`src/rtl/sipo_pkg.sv`:
```
// Shared types and constants for the serial-in / parallel-out deserializer.
package sipo_pkg;

    localparam int DEFAULT_WIDTH = 3;

    typedef enum logic {
        IDLE  = 1'b0,
        SHIFT = 1'b1
    } sipo_state_t;

endpackage

```
`src/rtl/sipo_shift_reg.sv`:
```
// Bit-position shift register and frame bit counter for sipo_deser.
// With SIPO_DESER_PARITY_EN defined it also tracks a running even-parity check.
module sipo_shift_reg
    import sipo_pkg::*;
#(
    parameter int WIDTH     = DEFAULT_WIDTH,
    parameter int MSB_FIRST = 1,
    parameter int FRAME_LEN = WIDTH,
    parameter int CW        = $clog2(FRAME_LEN + 1)
) (
    input  logic             clk,
    input  logic             rst,
    input  logic             start,
    input  logic             shift,
    input  logic             serial_in,
    output logic [WIDTH-1:0] word_next,
    output logic             done,
    output logic             frame_ok
);

    logic [WIDTH-1:0] data_reg;
    logic [CW-1:0]    count_reg;
    logic [CW-1:0]    count_next;
    logic [CW-1:0]    bit_idx;
    logic             capture;

    assign capture = start | shift;
    // A start bit always lands at arrival index 0, whatever the current count.
    assign bit_idx = start ? '0 : count_reg;
    assign done    = shift && (count_reg == CW'(FRAME_LEN - 1));

    genvar gi;
    generate
        for (gi = 0; gi < WIDTH; gi++) begin : g_bit
            localparam int ARR_IDX = (MSB_FIRST != 0) ? (WIDTH - 1 - gi) : gi;
            assign word_next[gi] = (capture && (bit_idx == CW'(ARR_IDX))) ? serial_in
                                 : (start ? 1'b0 : data_reg[gi]);
        end
    endgenerate

    always_comb begin
        count_next = count_reg;
        if (start)
            count_next = CW'(1);
        else if (done)
            count_next = '0;
        else if (shift)
            count_next = count_reg + CW'(1);
    end

    always_ff @(posedge clk) begin
        if (rst) begin
            data_reg  <= '0;
            count_reg <= '0;
        end else begin
            count_reg <= count_next;
            if (capture)
                data_reg <= word_next;
        end
    end

`ifdef SIPO_DESER_PARITY_EN
    logic par_reg;
    logic par_next;

    // XOR of every captured bit including the one arriving now; zero means even parity.
    assign par_next = (start ? 1'b0 : par_reg) ^ serial_in;
    assign frame_ok = ~par_next;

    always_ff @(posedge clk) begin
        if (rst)
            par_reg <= 1'b0;
        else if (capture)
            par_reg <= par_next;
    end
`else
    assign frame_ok = 1'b1;
`endif

endmodule

```
`src/rtl/sipo_deser.sv`:
```
// Serial-to-parallel deserializer: framing FSM, output register and sticky overflow.
// Define SIPO_DESER_PARITY_EN for a trailing even-parity bit and the parity_err output.
module sipo_deser
    import sipo_pkg::*;
#(
    parameter int WIDTH     = DEFAULT_WIDTH,
    parameter int MSB_FIRST = 1
) (
    input  logic             clk,
    input  logic             rst,
    input  logic             serial_in,
    input  logic             bit_valid,
    input  logic             frame_start,
    input  logic             out_ready,
    output logic [WIDTH-1:0] parallel_out,
    output logic             out_valid,
    output logic             overflow
`ifdef SIPO_DESER_PARITY_EN
    ,
    output logic             parity_err
`endif
);

`ifdef SIPO_DESER_PARITY_EN
    localparam int FRAME_LEN = WIDTH + 1;
`else
    localparam int FRAME_LEN = WIDTH;
`endif

    sipo_state_t      state_reg;
    sipo_state_t      state_next;
    logic             in_shift;
    logic             start;
    logic             shift;
    logic             done;
    logic             frame_ok;
    logic [WIDTH-1:0] word_next;

    logic [WIDTH-1:0] out_reg;
    logic [WIDTH-1:0] out_next;
    logic             valid_reg;
    logic             valid_next;
    logic             ovf_reg;
    logic             ovf_next;

    assign start = bit_valid & frame_start;
    assign shift = bit_valid & ~frame_start & in_shift;

    sipo_shift_reg #(
        .WIDTH     (WIDTH),
        .MSB_FIRST (MSB_FIRST),
        .FRAME_LEN (FRAME_LEN)
    ) u_shift (
        .clk       (clk),
        .rst       (rst),
        .start     (start),
        .shift     (shift),
        .serial_in (serial_in),
        .word_next (word_next),
        .done      (done),
        .frame_ok  (frame_ok)
    );

    always_ff @(posedge clk) begin
        if (rst)
            state_reg <= IDLE;
        else
            state_reg <= state_next;
    end

    always_comb begin
        state_next = state_reg;
        if (start)
            state_next = SHIFT;
        else if (done)
            state_next = IDLE;
    end

    always_comb begin
        in_shift = (state_reg == SHIFT);
    end

    // A finished word takes the slot if it is empty or being drained this cycle.
    always_comb begin
        out_next   = out_reg;
        valid_next = valid_reg;
        ovf_next   = ovf_reg;
        if (done && frame_ok) begin
            if (!valid_reg || out_ready) begin
                out_next   = word_next;
                valid_next = 1'b1;
            end else begin
                ovf_next = 1'b1;
            end
        end else if (valid_reg && out_ready) begin
            valid_next = 1'b0;
        end
    end

    always_ff @(posedge clk) begin
        if (rst) begin
            out_reg   <= '0;
            valid_reg <= 1'b0;
            ovf_reg   <= 1'b0;
        end else begin
            out_reg   <= out_next;
            valid_reg <= valid_next;
            ovf_reg   <= ovf_next;
        end
    end

    assign parallel_out = out_reg;
    assign out_valid    = valid_reg;
    assign overflow     = ovf_reg;

`ifdef SIPO_DESER_PARITY_EN
    logic perr_reg;

    always_ff @(posedge clk) begin
        if (rst)
            perr_reg <= 1'b0;
        else
            perr_reg <= done & ~frame_ok;
    end

    assign parity_err = perr_reg;
`endif

endmodule

```
`config.mk`:
```
export PLATFORM = asap7
export DESIGN_NAME = sipo_deser
export DESIGN_NICKNAME = d
export VERILOG_FILES = /design/src/rtl/sipo_pkg.sv /design/src/rtl/sipo_shift_reg.sv /design/src/rtl/sipo_deser.sv
export SDC_FILE = /design/constraint.sdc
export NUM_CORES = 1
export LEC_CHECK = 0
export BUFFER_PORTS_ARGS = -buffer_cell BUFx2_ASAP7_75t_R
export CORE_AREA = 1.2 1.2 5.3 5.5
export CORNER = WC
export DETAILED_ROUTE_END_ITERATION = 6
export DIE_AREA = 0 0 6.5 6.7
export HOLD_SLACK_MARGIN = 15.0
export PLACE_DENSITY_LB_ADDON = 0.05
export SYNTH_ARGS = -nofsm -noshare
export SYNTH_HDL_FRONTEND = slang
export SYNTH_SLANG_ARGS = --single-unit
```
`constraint.sdc`:
```
# times in ps, capacitances in fF
create_clock -name clk -period 670 [get_ports clk]
set_input_delay 67 -clock clk [delete_from_list [all_inputs] [get_ports clk]]
set_output_delay 67 -clock clk [all_outputs]
set_load 1 [all_outputs]
```
=== Yosys cells after proc, flatten, opt, wreduce, memory -nomap -nowiden ===
Index checks and enable logic that the tools add are counted.

* Flip-flop bits (word level): 11
* Bits in latches: 0
* Bits in writable memories: 0
* Memory bits (read-only): 0
* Input port bits: 6
* Word-level logic and storage cells: 48
* Memories: 0

* Add/sub/neg operators: 1
* Multipliers: 0
* Div/mod/pow operators: 0
* Order comparisons: 0
* Equal/unequal tests: 4
* Shift operators: 0
* Multiplexer cells: 15
* Bitwise gates (word level): 6
* Reductions and logical operators: 15

{| class="wikitable"
|+ Operators with widths
! operator !! number
|-
| 1-bit two-way mux || 14
|-
| 2-bit AND reduction || 3
|-
| 1-bit logical AND || 5
|-
| 2-bit equality test (second input constant) || 2
|-
| 2-bit nonzero test || 2
|-
| 1-bit bitwise AND || 3
|-
| 3-bit nonzero test || 1
|-
| 3-bit OR reduction || 1
|-
| 2-bit by 1-bit adder with 2-bit output (second input constant) || 1
|-
| 2-bit by 1-bit equality test with 1-bit output (second input constant) || 1
|-
| 2-bit logical NOT || 1
|-
| 2-bit two-way mux || 1
|-
| 2-bit by 1-bit inequality test with 1-bit output (second input constant) || 1
|-
| 1-bit inverter || 2
|-
| 1-bit logical NOT || 1
|-
| 1-bit logical OR || 1
|-
| 1-bit bitwise OR || 1
|}

=== Logic depth before layout (Yosys ltp) ===
Gate-level depths: netlist of run 1.

* Depth in word-level cells: 6
* Depth in mapped cells: 5

=== Cells and area by module ===
A second synthesis of run 1 with hierarchy kept.

* Cells, all modules: 72
* Area, all modules: 8.486 µm²

{| class="wikitable"
|+ By module, submodules not included
! module !! instances !! cells an instance !! area each (µm²) !! sequential area each (µm²)
|-
| sipo_deser || 1 || 36 || 4.272 || 1.750
|-
| sipo_shift_reg || 1 || 36 || 4.214 || 1.458
|}

=== Least setup slack after synthesis of run 1 ===
Ideal clock, no wire load.

* Path kind: reg-to-reg
* From: register state_reg (netlist: in_shift)
* To: register out_reg[1] (netlist: parallel_out[1])
* Library setup time: 26.9 ps
* Arrival: 286.2 ps
* Required time: 643.1 ps
* Slack: 356.9 ps
* Stages on the path, launching flop included: 6
* Buffers on the path: 1
* Cell sequence: DFFHQNx1 > INVx3 > AND5x1 > AO22x2 > OA211x2 > BUFx6f

* Cells in the longest elaborated chain, start to end: 4
* Elaborated cells on any way between the ends: 6
* Classes of those cells: mux (1); bitwise (2); reduce/logical (3)

{| class="wikitable"
|+ RTL lines
! item !! line !! source
|-
| from (decl) || sipo_deser.sv:30 || <nowiki>sipo_state_t state_reg;</nowiki>
|-
| from (signal assigned) || sipo_deser.sv:68 || <nowiki>state_reg <= state_next;</nowiki>
|-
| 1-bit bitwise AND * || sipo_deser.sv:47 || <nowiki>assign shift = bit_valid & ~frame_start & in_shift;</nowiki>
|-
| 1-bit bitwise OR || sipo_shift_reg.sv:27 || <nowiki>assign capture = start | shift;</nowiki>
|-
| 1-bit logical AND || sipo_shift_reg.sv:36 || <nowiki>assign word_next[gi] = (capture && (bit_idx == CW'(ARR_IDX))) ? serial_in</nowiki>
|-
| 1-bit two-way mux || sipo_shift_reg.sv:36 ||
|-
| to (signal assigned) || sipo_deser.sv:106 || <nowiki>out_reg <= out_next;</nowiki>
|-
| to (decl) || sipo_deser.sv:39 || <nowiki>logic [WIDTH-1:0] out_reg;</nowiki>
|}

Mark *: on every way between the ends. The rest lies on a longest branch, timed or not.
A chain may end at the register's enable or synchronous reset.

=== Worst setup path in the final report of run 1 ===
Same ends and word-level chain as after synthesis.

==> results of run 1 <==
[placed cells by master, fill, tap and decap left out]
master / instances
AO31x2: 1
AND2x2: 6
INVx2: 1
OR2x2: 1
BUFx4f: 1
AND3x2: 1
AND5x1: 1
OA211x2: 3
INVx1: 9
DFFHQNx1: 10
AND5x2: 1
OR4x1: 1
OR3x1: 1
AND3x1: 1
BUFx2: 13
AO22x2: 1
OA21x2: 2
AOI21x1: 1
NOR2x1: 1
AO21x1: 6
NAND2x1: 1
AOI211x1: 1
INVx3: 2
OR5x1: 1
OAI21x1: 1
[layout make-up]
class / count / area, sq um / share of cell area
multi-input cells: 32 / 3.56 / 0.395
flip-flops and latches: 10 / 2.92 / 0.324
well taps: 30 / 0.875 / 0.0971
repair buffers: 10 / 0.729 / 0.0809
inverters: 12 / 0.598 / 0.0663
clock buffers: 4 / 0.335 / 0.0372
[worst reg2reg max path, stage delays in order (launching register included)]
cell and delay (ps):
DFFHQNx1 109, INVx3 32, AND5x2 74, AO21x1 34, OA211x2 37
[path summary, 6_finish.rpt]
check,from,endpoint,slack [ps]
worst min register to register,parallel_out[2]$_SDFFE_PP0P_,parallel_out[2]$_SDFFE_PP0P_,86
worst min-delay path,rst,u_shift.data_reg[2]$_SDFFE_PP0P_,23
worst max-delay path,in_shift$_SDFFE_PP0P_,parallel_out[1]$_SDFFE_PP0P_,366
worst max register to register,in_shift$_SDFFE_PP0P_,parallel_out[1]$_SDFFE_PP0P_,366
[where the power goes]
group          internal, uW  leakage (uW)  total, uW  switching [uW]
Combinational          1.38        0.0807       2.98            1.52
Sequential             14.3        0.0259       14.7           0.349
Clock                  5.68       0.00471       10.6            4.94
[stage by stage]
| step | instance area [sq um] | hold slack [ps] | std cells |
|---|---|---|---|
| detailed placement | 8.68 | 85.6 | 94 |
| global route | 9.01 | 21.0 | 98 |
| floorplan | 7.44 | 58.3 | 57 |
| finish | 9.01 | 23.4 | 98 |
| global placement | 8.68 | 85.2 | 94 |
| CTS | 9.01 | 22.0 | 98 |
[routing by layer]
metal,wire length [microns],track usage
M2,48,0.0726
M3,53,0.0678
M4,9,0.0184
M5,8,0.0288
M6,0,0
M7,0,0
[kinds of logic after synthesis]
logic type             share of synthesized area
flip-flops                                 0.392
AND/OR/NAND/NOR                            0.227
AO/OA/AOI/OAI                              0.251
buffers and inverters                      0.129
==> out/metrics.cfg, run 1 <==
[detailed_routing]
drcViolationCount=0
totalWireLength_microns=120
final_antenna_net_count=0
viasPerCell=5.22
dr_total_vias=512
dr.pass1.iters=2
drt_iter0_markers=12
routedWlPerCell_microns=1.22

[logic_synthesis]
ys_ff_latch=10
yosysSeqAreaShare=0.392
synth.distinct_cells=25
syn_area_sq_um=7.44
synth_common_cells=DFFHQNx1 (10), INVx1 (9), AND2x2 (6), AO21x1 (6), OA211x2 (3)
syn_inst=57
yosysMostFrequentCell=DFFHQNx1
synth_ff_type=DFFHQNx1
ys_warn_count=1
synthArstFlopShare=0
synth_area_leaders=DFFHQNx1 (39%), AND2x2 (7.1%), AO21x1 (7.1%), INVx1 (5.3%), OA211x2 (4.7%)
synthesis.nets=63
syn_area_per_cell_sq_um=0.130
yosysTopAreaCell=DFFHQNx1
yosysTopAreaCellShare=0.392

[critical_path]
arrival_ps=344
crit_cells=4
required_ps=710
cp_num_buf_inv=1
worstRegToRegCells=4
end_kind=register
cp_slowest_cell=DFFHQNx1
crit_path_cell_trace=INVx3 -> AND5x2 -> AO21x1 -> OA211x2
critPathMaxFanout=6
startpoint_type=register
critPathMaxStageDelay_ps=109
critical-path-top-delay-family=flip-flops
crit_type=reg -> reg

[pwr]
p_per_area_nw_per_um2=3140
p_leak_uw=0.111
ir_worst_vdd_mv=0.891
total_power_uw=28.3

[die]
ioPinCount=11
die_area_sq_um=43.6
die_y_microns=6.70
die_x_microns=6.50
row_count=15
core_sq_um=16.4
initial_core_util=0.453

[clock_network]
post-cts-setup-buffer-count=0
cts_resized=0
clk_path_buf_depth=2
cts_buffers=3
cts_sinks=10
clk_pin_slew_ps=32
clkLatencyLatePin_ps=59
tritoncts=done
cts_root_buf=BUFx2
h-tree-depth=1
cts.hold.buffers_added=0

[sta]
timing.final.ws_setup_ps=366
setup_tns_ps=0
rsz0062_at_grt=no
setup_viol=0
worst_pin_slew_ps=79.3
slew_violations=0
max_freq_ghz=3.28
hold_viol=0
fin_crit_sh=0.454
maxSlewHeadroom=0.752
fin_crit_ps=304
fin_worst_skew_ps=3.77

[min_path]
hold_path_depth=2
hold_class=in -> reg

[placement]
io_buffer_count=10
dp_slack_ps=369
dp_hpwl_microns=93.7
place_congestion=0.459

[global_route]
grt_usage=0.0378
grt.overflow.total=0
grt_pass1_wl_microns=199
grt_max_degree=9
grt_pass1_vias=491

[final_layout]
fillers=95
final_core_util=0.549
largest_reg_flops=3
final_layout_size_suffix_gt1_frac=0.485
diodes=0
area_delta_synth_final_pct=21.2
nNetsFinal=75

[outcome]
status=finished clean

[job]
cap_violations=0

Power figures use the tool's default switching activity.
==> run 2, diff against run 1 <==
- clock period: 670 -> 300 ps (I/O delays scaled with it)
==> run 2 against run 1 <==
Against the previous run:
- cell count up 7.1%
- combinational power rose to 2.8 times the previous value
- die area unchanged
- clock-buffer cell count unchanged
- fmax up 5.5%
- critical endpoint unchanged
==> out/metrics.cfg, run 2 (synthesis results as in run 1) <==
[clock_network]
cts_root_buf=BUFx2  ; unchanged
clkLatencyLatePin_ps=59  ; about the same
h-tree-depth=1  ; unchanged
cts_buffers=3  ; unchanged
tritoncts=done  ; unchanged
clk_path_buf_depth=2  ; unchanged
clk_pin_slew_ps=32  ; about the same
cts_resized=0  ; unchanged
cts_sinks=10  ; unchanged

[die]
die_y_microns=6.70  ; unchanged
core_sq_um=16.4  ; unchanged
ioPinCount=11  ; unchanged
initial_core_util=0.453  ; unchanged
die_area_sq_um=43.6  ; unchanged
die_x_microns=6.50  ; unchanged
row_count=15  ; unchanged

[critical_path]
end_kind=register  ; unchanged
worstRegToRegCells=4  ; unchanged
arrival_ps=346  ; was 344 ps
worst_r2r_endpoint=parallel_out[1]$_SDFFE_PP0P_  ; unchanged
critPathMaxFanout=4  ; was 6
critPathMaxStageDelay_ps=94  ; was 109 ps
r2r_setup_slack_ps=11  ; was 366 ps
crit_type=reg -> reg  ; unchanged
cp_slowest_cell=DFFHQNx1  ; unchanged
required_ps=357  ; was 710 ps
crit_path_cell_trace=BUFx2 -> OR4x1 -> AO22x2 -> OA211x2  ; was INVx3 -> AND5x2 -> AO21x1 -> OA211x2
worstReg2RegStart=in_shift$_SDFFE_PP0P_  ; unchanged
startpoint_type=register  ; unchanged

[min_path]
min_from=serial_in  ; was rst
holdPathEnd=parallel_out[0]$_SDFFE_PP0P_  ; was u_shift.data_reg[2]$_SDFFE_PP0P_
hold_class=in -> reg  ; unchanged
hold_path_depth=2  ; unchanged

[final_layout]
final_layout_size_suffix_gt1_frac=0.533  ; was 0.485
stdcell_count=105  ; was 98
layout_commonest_cell=BUFx2  ; unchanged
largest_reg_flops=3  ; unchanged
seqCellArea_sq_um=2.92  ; unchanged
layout_common_cells=BUFx2 (19), DFFHQNx1 (10), INVx1 (9), AND2x2 (6), AO21x1 (6)  ; was BUFx2 (13), DFFHQNx1 (10), INVx1 (9), AND2x2 (6), AO21x1 (6)
diodes=0  ; unchanged
multi_input_area_sq_um=3.56  ; unchanged
nNetsFinal=82  ; was 75
area_delta_synth_final_pct=28.2  ; was 21.2%
fillers=97  ; was 95

[sta]
fin_worst_skew_ps=4.09  ; was 3.77 ps
slew_violations=0  ; unchanged
holdWs_ps=24.3  ; was 23.4 ps
timing.final.ws_setup_ps=11.5  ; was 366 ps
worst_pin_slew_ps=69.0  ; was 79.3 ps
fin_crit_sh=0.962  ; was 0.454
setup_viol=0  ; unchanged
fin_crit_ps=289  ; was 304 ps
maxSlewHeadroom=0.785  ; was 0.752
hold_viol=0  ; unchanged
setup_tns_ps=0  ; unchanged
rsz0062_at_grt=no  ; unchanged
max_freq_ghz=3.47  ; was 3.28 GHz

[placement]
io_buffer_count=10  ; unchanged
dp_slack_ps=8.99  ; was 369 ps
dp.cells=97  ; was 94
place_congestion=0.456  ; was 0.459
dp_hpwl_microns=94.7  ; was 93.7 microns

[global_route]
grt_pass1_vias=529  ; was 491
grt.overflow.total=0  ; unchanged
grt_max_degree=9  ; unchanged
grt_usage=0.0395  ; was 0.0378
grt_pass1_wl_microns=212  ; was 199 microns

[detailed_routing]
drcViolationCount=0  ; unchanged
m3WireLength_microns=52  ; was 53 microns
drt_iter0_markers=10  ; was 12
final_antenna_net_count=0  ; unchanged
routedWlPerCell_microns=1.18  ; was 1.22 microns
drt-m2-wl_microns=54  ; was 48 microns
dr_total_vias=531  ; was 512
totalWireLength_microns=124  ; was 120 microns
dr.pass1.iters=2  ; unchanged
m4WireLength_microns=9  ; unchanged
viasPerCell=5.06  ; was 5.22

[job]
cap_violations=0  ; unchanged

[pwr]
ir_worst_vdd_mv=1.61  ; was 0.891 mV
p_per_area_nw_per_um2=6770  ; was 3140 nW/um^2
p_leak_uw=0.121  ; was 0.111 uW

[outcome]
status=finished clean  ; unchanged

## run 2: changes by cell type in the layout (fill, tap and decap cells not counted)
cell / previous run / this run
BUFx2: 13 / 19
BUFx3: 0 / 1
## run 2: final cells by class
type / instances / share of cell area
multi-input cells: 32 / 0.373
flip-flops and latches: 10 / 0.306
inverters: 12 / 0.0627
repair buffers: 17 / 0.131
clock buffers: 4 / 0.0352
well taps: 30 / 0.0917
## run 2: worst max path at each step
stage	endpoint	startpoint	slack (ps)	cells past startpoint
3_3_place_gp	parallel_out[1]$_SDFFE_PP0P_	u_shift.count_reg[0]$_SDFFE_PP0P_	11	4
5_1_grt	parallel_out[1]$_SDFFE_PP0P_	in_shift$_SDFFE_PP0P_	4	4
3_5_place_dp	parallel_out[1]$_SDFFE_PP0P_	u_shift.count_reg[0]$_SDFFE_PP0P_	9	4
4_1_cts	parallel_out[1]$_SDFFE_PP0P_	u_shift.count_reg[0]$_SDFFE_PP0P_	8	4
2_1_floorplan	parallel_out[1]$_SDFFE_PP0P_	in_shift$_SDFFE_PP0P_	-13	5
6_report	parallel_out[1]$_SDFFE_PP0P_	in_shift$_SDFFE_PP0P_	11	4
## run 2: per-layer routing
metal  part of all wire  GRT usage
M4                0.073     0.0184
M3                 0.42     0.0694
M7                    0          0
M5                0.056     0.0267
M2                 0.44     0.0811
M6                    0          0
## run 2: power breakdown
| part | leakage [uW] | internal, uW | switching [uW] |
|---|---|---|---|
| registers | 0.0259 | 31.9 | 0.449 |
| logic | 0.0901 | 4.13 | 4.04 |
| clock network | 0.00471 | 12.7 | 11.2 |
## run 2: through the flow
stage                      util  cell area, sq um  power [uW]
after floorplan               -              7.44        38.5
after global placement    0.542              8.89        40.8
after detailed placement  0.542              8.89        40.8
after CTS                 0.576              9.45        64.2
after global routing      0.581              9.54        66.9
final                     0.581              9.54        64.5
## run 2: critical path: cells and delay by family (launching register included)
kind / cells / cell delay (ps)
compound gates: 2 / 90
simple gates: 1 / 58
flops: 1 / 94
buf+inv: 1 / 46
## run 2: repair_timing
action	CTS	global route
setup buffers	0	1
hold buffers	3	0
endpoints found under the setup margin	0	1
endpoints found under the hold margin	2	0
==> run 3, diff against run 2 <==
- CORE_AREA: 1.2 1.2 5.3 5.5 -> unset
- CORE_MARGIN: unset -> 1.2
- CORE_UTILIZATION: unset -> 53
- DIE_AREA: 0 0 6.5 6.7 -> unset
- SYNTH_HIERARCHICAL: unset -> 1
- SYNTH_MINIMUM_KEEP_SIZE: unset -> 0
==> run 3 against run 2 <==
Against the previous run:
- the run now ends with setup timing unresolved
- worst setup slack worse by 63 ps
- synthesized cell count grew 26%
- die area decreased by 5.9%
- clock-buffer cell count is the same
- sequential share of layout area is 0.97 points lower
- non-clock buffer count rose by 8
- largest power group unchanged
- register-to-register slack got worse by 63 ps
- combinational power is 6.1% lower
- critical path depth up 4
- fmax down 18%
- sequential power up 9.0%
==> out/metrics.cfg, run 3 <==
[logic_synthesis]
yosysTopAreaCellShare=0.378  ; was 0.392
ys_ff_latch=11  ; was 10
yosysSeqAreaShare=0.378  ; was 0.392
synthesis.nets=78  ; was 63
synth_area_leaders=DFFHQNx1 (38%), BUFx6f (8.6%), OA21x2 (8.4%), INVx1 (7.2%), OA211x2 (6.9%)  ; was DFFHQNx1 (39%), AND2x2 (7.1%), AO21x1 (7.1%), INVx1 (5.3%), OA211x2 (4.7%)
synthArstFlopShare=0  ; unchanged
syn_area_per_cell_sq_um=0.118  ; was 0.130 sq um
syn_area_sq_um=8.49  ; was 7.44 sq um
yosysTopAreaCell=DFFHQNx1  ; unchanged
syn_inst=72  ; was 57
ys_warn_count=33  ; was 1
yosysMostFrequentCell=INVx1  ; was DFFHQNx1
synth_ff_type=DFFHQNx1  ; unchanged
synth.distinct_cells=18  ; was 25
synth_common_cells=INVx1 (14), DFFHQNx1 (11), OA21x2 (7)  ; was DFFHQNx1 (10), INVx1 (9), AND2x2 (6), AO21x1 (6), OA211x2 (3)

[sta]
fin_crit_sh=1.17  ; was 0.962
rsz0062_at_grt=yes  ; was no
timing.final.ws_setup_ps=-51.3  ; was 11.5 ps
setup_viol=7  ; was 0
fin_worst_skew_ps=2.32  ; was 4.09 ps
maxSlewHeadroom=0.826  ; was 0.785
worst_pin_slew_ps=55.7  ; was 69.0 ps
hold_viol=0  ; unchanged
max_freq_ghz=2.85  ; was 3.47 GHz
slew_violations=0  ; unchanged
fin_crit_ps=351  ; was 289 ps

[global_route]
grt_pass1_vias=591  ; was 529
grt_pass1_wl_microns=225  ; was 212 microns
grt.overflow.total=0  ; unchanged
grt_usage=0.0430  ; was 0.0395
grt_max_degree=8  ; was 9

[final_layout]
final_layout_size_suffix_gt1_frac=0.532  ; was 0.533
layout_common_cells=BUFx2 (27), INVx1 (13), DFFHQNx1 (11), OA21x2 (7)  ; was BUFx2 (19), DFFHQNx1 (10), INVx1 (9), AND2x2 (6), AO21x1 (6)
fillers=85  ; was 97
area_delta_synth_final_pct=27.7  ; was 28.2%
layout_commonest_cell=BUFx2  ; unchanged
nNetsFinal=101  ; was 82
design_area_sq_um=10.8  ; was 9.54 sq um
stdcell_count=122  ; was 105
diodes=0  ; unchanged

[critical_path]
startpoint_type=register  ; unchanged
critPathMaxFanout=5  ; was 4
required_ps=358  ; was 357 ps
crit_type=reg -> reg  ; unchanged
arrival_ps=409  ; was 346 ps
end_kind=register  ; unchanged
worstRegToRegCells=8  ; was 4

[clock_network]
tritoncts=done  ; unchanged
cts_root_buf=BUFx2  ; unchanged
h-tree-depth=1  ; unchanged
clkLatencyLatePin_ps=59  ; about the same
cts_buffers=3  ; unchanged
cts_sinks=11  ; was 10
clk_path_buf_depth=2  ; unchanged
clk_pin_slew_ps=37  ; was 32 ps

[outcome]
status=finished with violations  ; was finished clean
violations=setup timing

[pwr]
p_leak_uw=0.153  ; was 0.121 uW
p_per_area_nw_per_um2=6860  ; was 6770 nW/um^2
ir_worst_vdd_mv=1.95  ; was 1.61 mV
total_power_uw=74.3  ; was 64.5 uW

[detailed_routing]
viasPerCell=5.19  ; was 5.06
drcViolationCount=0  ; unchanged
routedWlPerCell_microns=1.07  ; was 1.18 microns
dr.pass1.iters=2  ; unchanged
final_antenna_net_count=0  ; unchanged
drt-m2-wl_microns=54  ; unchanged
dr_total_vias=633  ; was 531
drt_iter0_markers=13  ; was 10
m3WireLength_microns=57  ; was 52 microns
m4WireLength_microns=10  ; was 9 microns
totalWireLength_microns=130  ; was 124 microns

[die]
die_x_microns=6.40  ; was 6.50 microns
row_count=14  ; was 15
initial_core_util=0.569  ; was 0.453
ioPinCount=11  ; unchanged
die_y_microns=6.40  ; was 6.70 microns
die_area_sq_um=41.0  ; was 43.6 sq um
core_sq_um=14.9  ; was 16.4 sq um

[placement]
dp_hpwl_microns=99.3  ; was 94.7 microns
dpl_cell_area_sq_um=10.1  ; was 8.89 sq um
dp.cells=114  ; was 97
place_congestion=0.502  ; was 0.456
io_buffer_count=10  ; unchanged

[min_path]
hold_class=in -> reg  ; unchanged
hold_path_depth=3  ; was 2

[job]
cap_violations=0  ; unchanged

-- run 3: cell count changes after synthesis, sizes merged, moves of 2 or more --
cell | previous run | this run
AND5 | 2 | 0
AND3 | 2 | 4
AOI21 | 1 | 3
INV | 12 | 16
OA21 | 2 | 7
NAND2 | 1 | 4
AND2 | 6 | 4
BUF | 3 | 7
OA211 | 3 | 5
NOR2 | 1 | 5
AO21 | 6 | 1
-- run 3: layout make-up --
type                       instances  area [sq um]  area share
clock buffer                       4         0.423      0.0390
inverter                          16         0.758      0.0700
multi-input combinational         37          3.75       0.346
sequential                        11          3.21       0.296
tap                               28         0.816      0.0754
tie                                1        0.0437     0.00404
timing repair buffer              25          1.84       0.170
-- run 3: what timing repair did --
item,4_1_cts,5_1_grt
hold buffers,2,0
setup buffers,1,1
resized for setup,2,1
pin swaps,5,1
endpoints found under the hold margin,3,0
endpoints found under the setup margin,7,8
-- run 3: stage by stage --
stage	worst slack (ps)	hold WS, ps	util	setup TNS, ps
2_1_floorplan	-107	21.3	-	-280
4_1_cts	-53.5	15.2	0.721	-179
3_3_place_gp	-54.2	64.7	0.676	-186
3_5_place_dp	-54.7	64.6	0.676	-193
5_1_grt	-59.8	15.4	0.727	-287
6_report	-51.3	14.8	0.727	-199
-- run 3: worst paths after layout --
path | startpoint | end | slack (ps)
hold / removal | rst | u_shift/data_reg[2]$_SDFFE_PP0P_ | 15
setup reg to reg | in_shift$_SDFFE_PP0P_ | parallel_out[0]$_SDFFE_PP0P_ | -51
setup / recovery | in_shift$_SDFFE_PP0P_ | parallel_out[0]$_SDFFE_PP0P_ | -51
hold reg to reg | overflow$_SDFFE_PP0P_ | overflow$_SDFFE_PP0P_ | 79
-- run 3: power by group --
part	internal [uW]	leakage (uW)	switching (uW)
clock	18.9	0.00707	12.3
sequential	34.9	0.0283	0.428
combinational	3.86	0.118	3.79
-- run 3: per-layer routing --
metal / global-route usage / up-vias / part of all wire
M7: 0 / - / 0
M6: 0 / 0 / 0
M5: 0.0283 / 0 / 0.062
M4: 0.0183 / 10 / 0.077
M3: 0.0734 / 36 / 0.44
M2: 0.0931 / 323 / 0.42
M1: - / 264 / -
-- run 3: critical path, cell delays in order, from the launching register on --
cell and delay, ps:
DFFHQNx1 84, INVx1 21, AND3x4 45, INVx3 12
OR4x1 52, OA211x2 57, INVx2 13, NAND2x1 12
OA211x2 53
-- run 3: cell families (layout without fill, tap and decap cells) --
logic type      count (synthesis)  in the layout  synth area share
compound gates                 17             17             0.218
buf+inv                        23             45             0.191
other cells                     1              1           0.00515
simple gates                   20             20             0.208
flops                          11             11             0.378
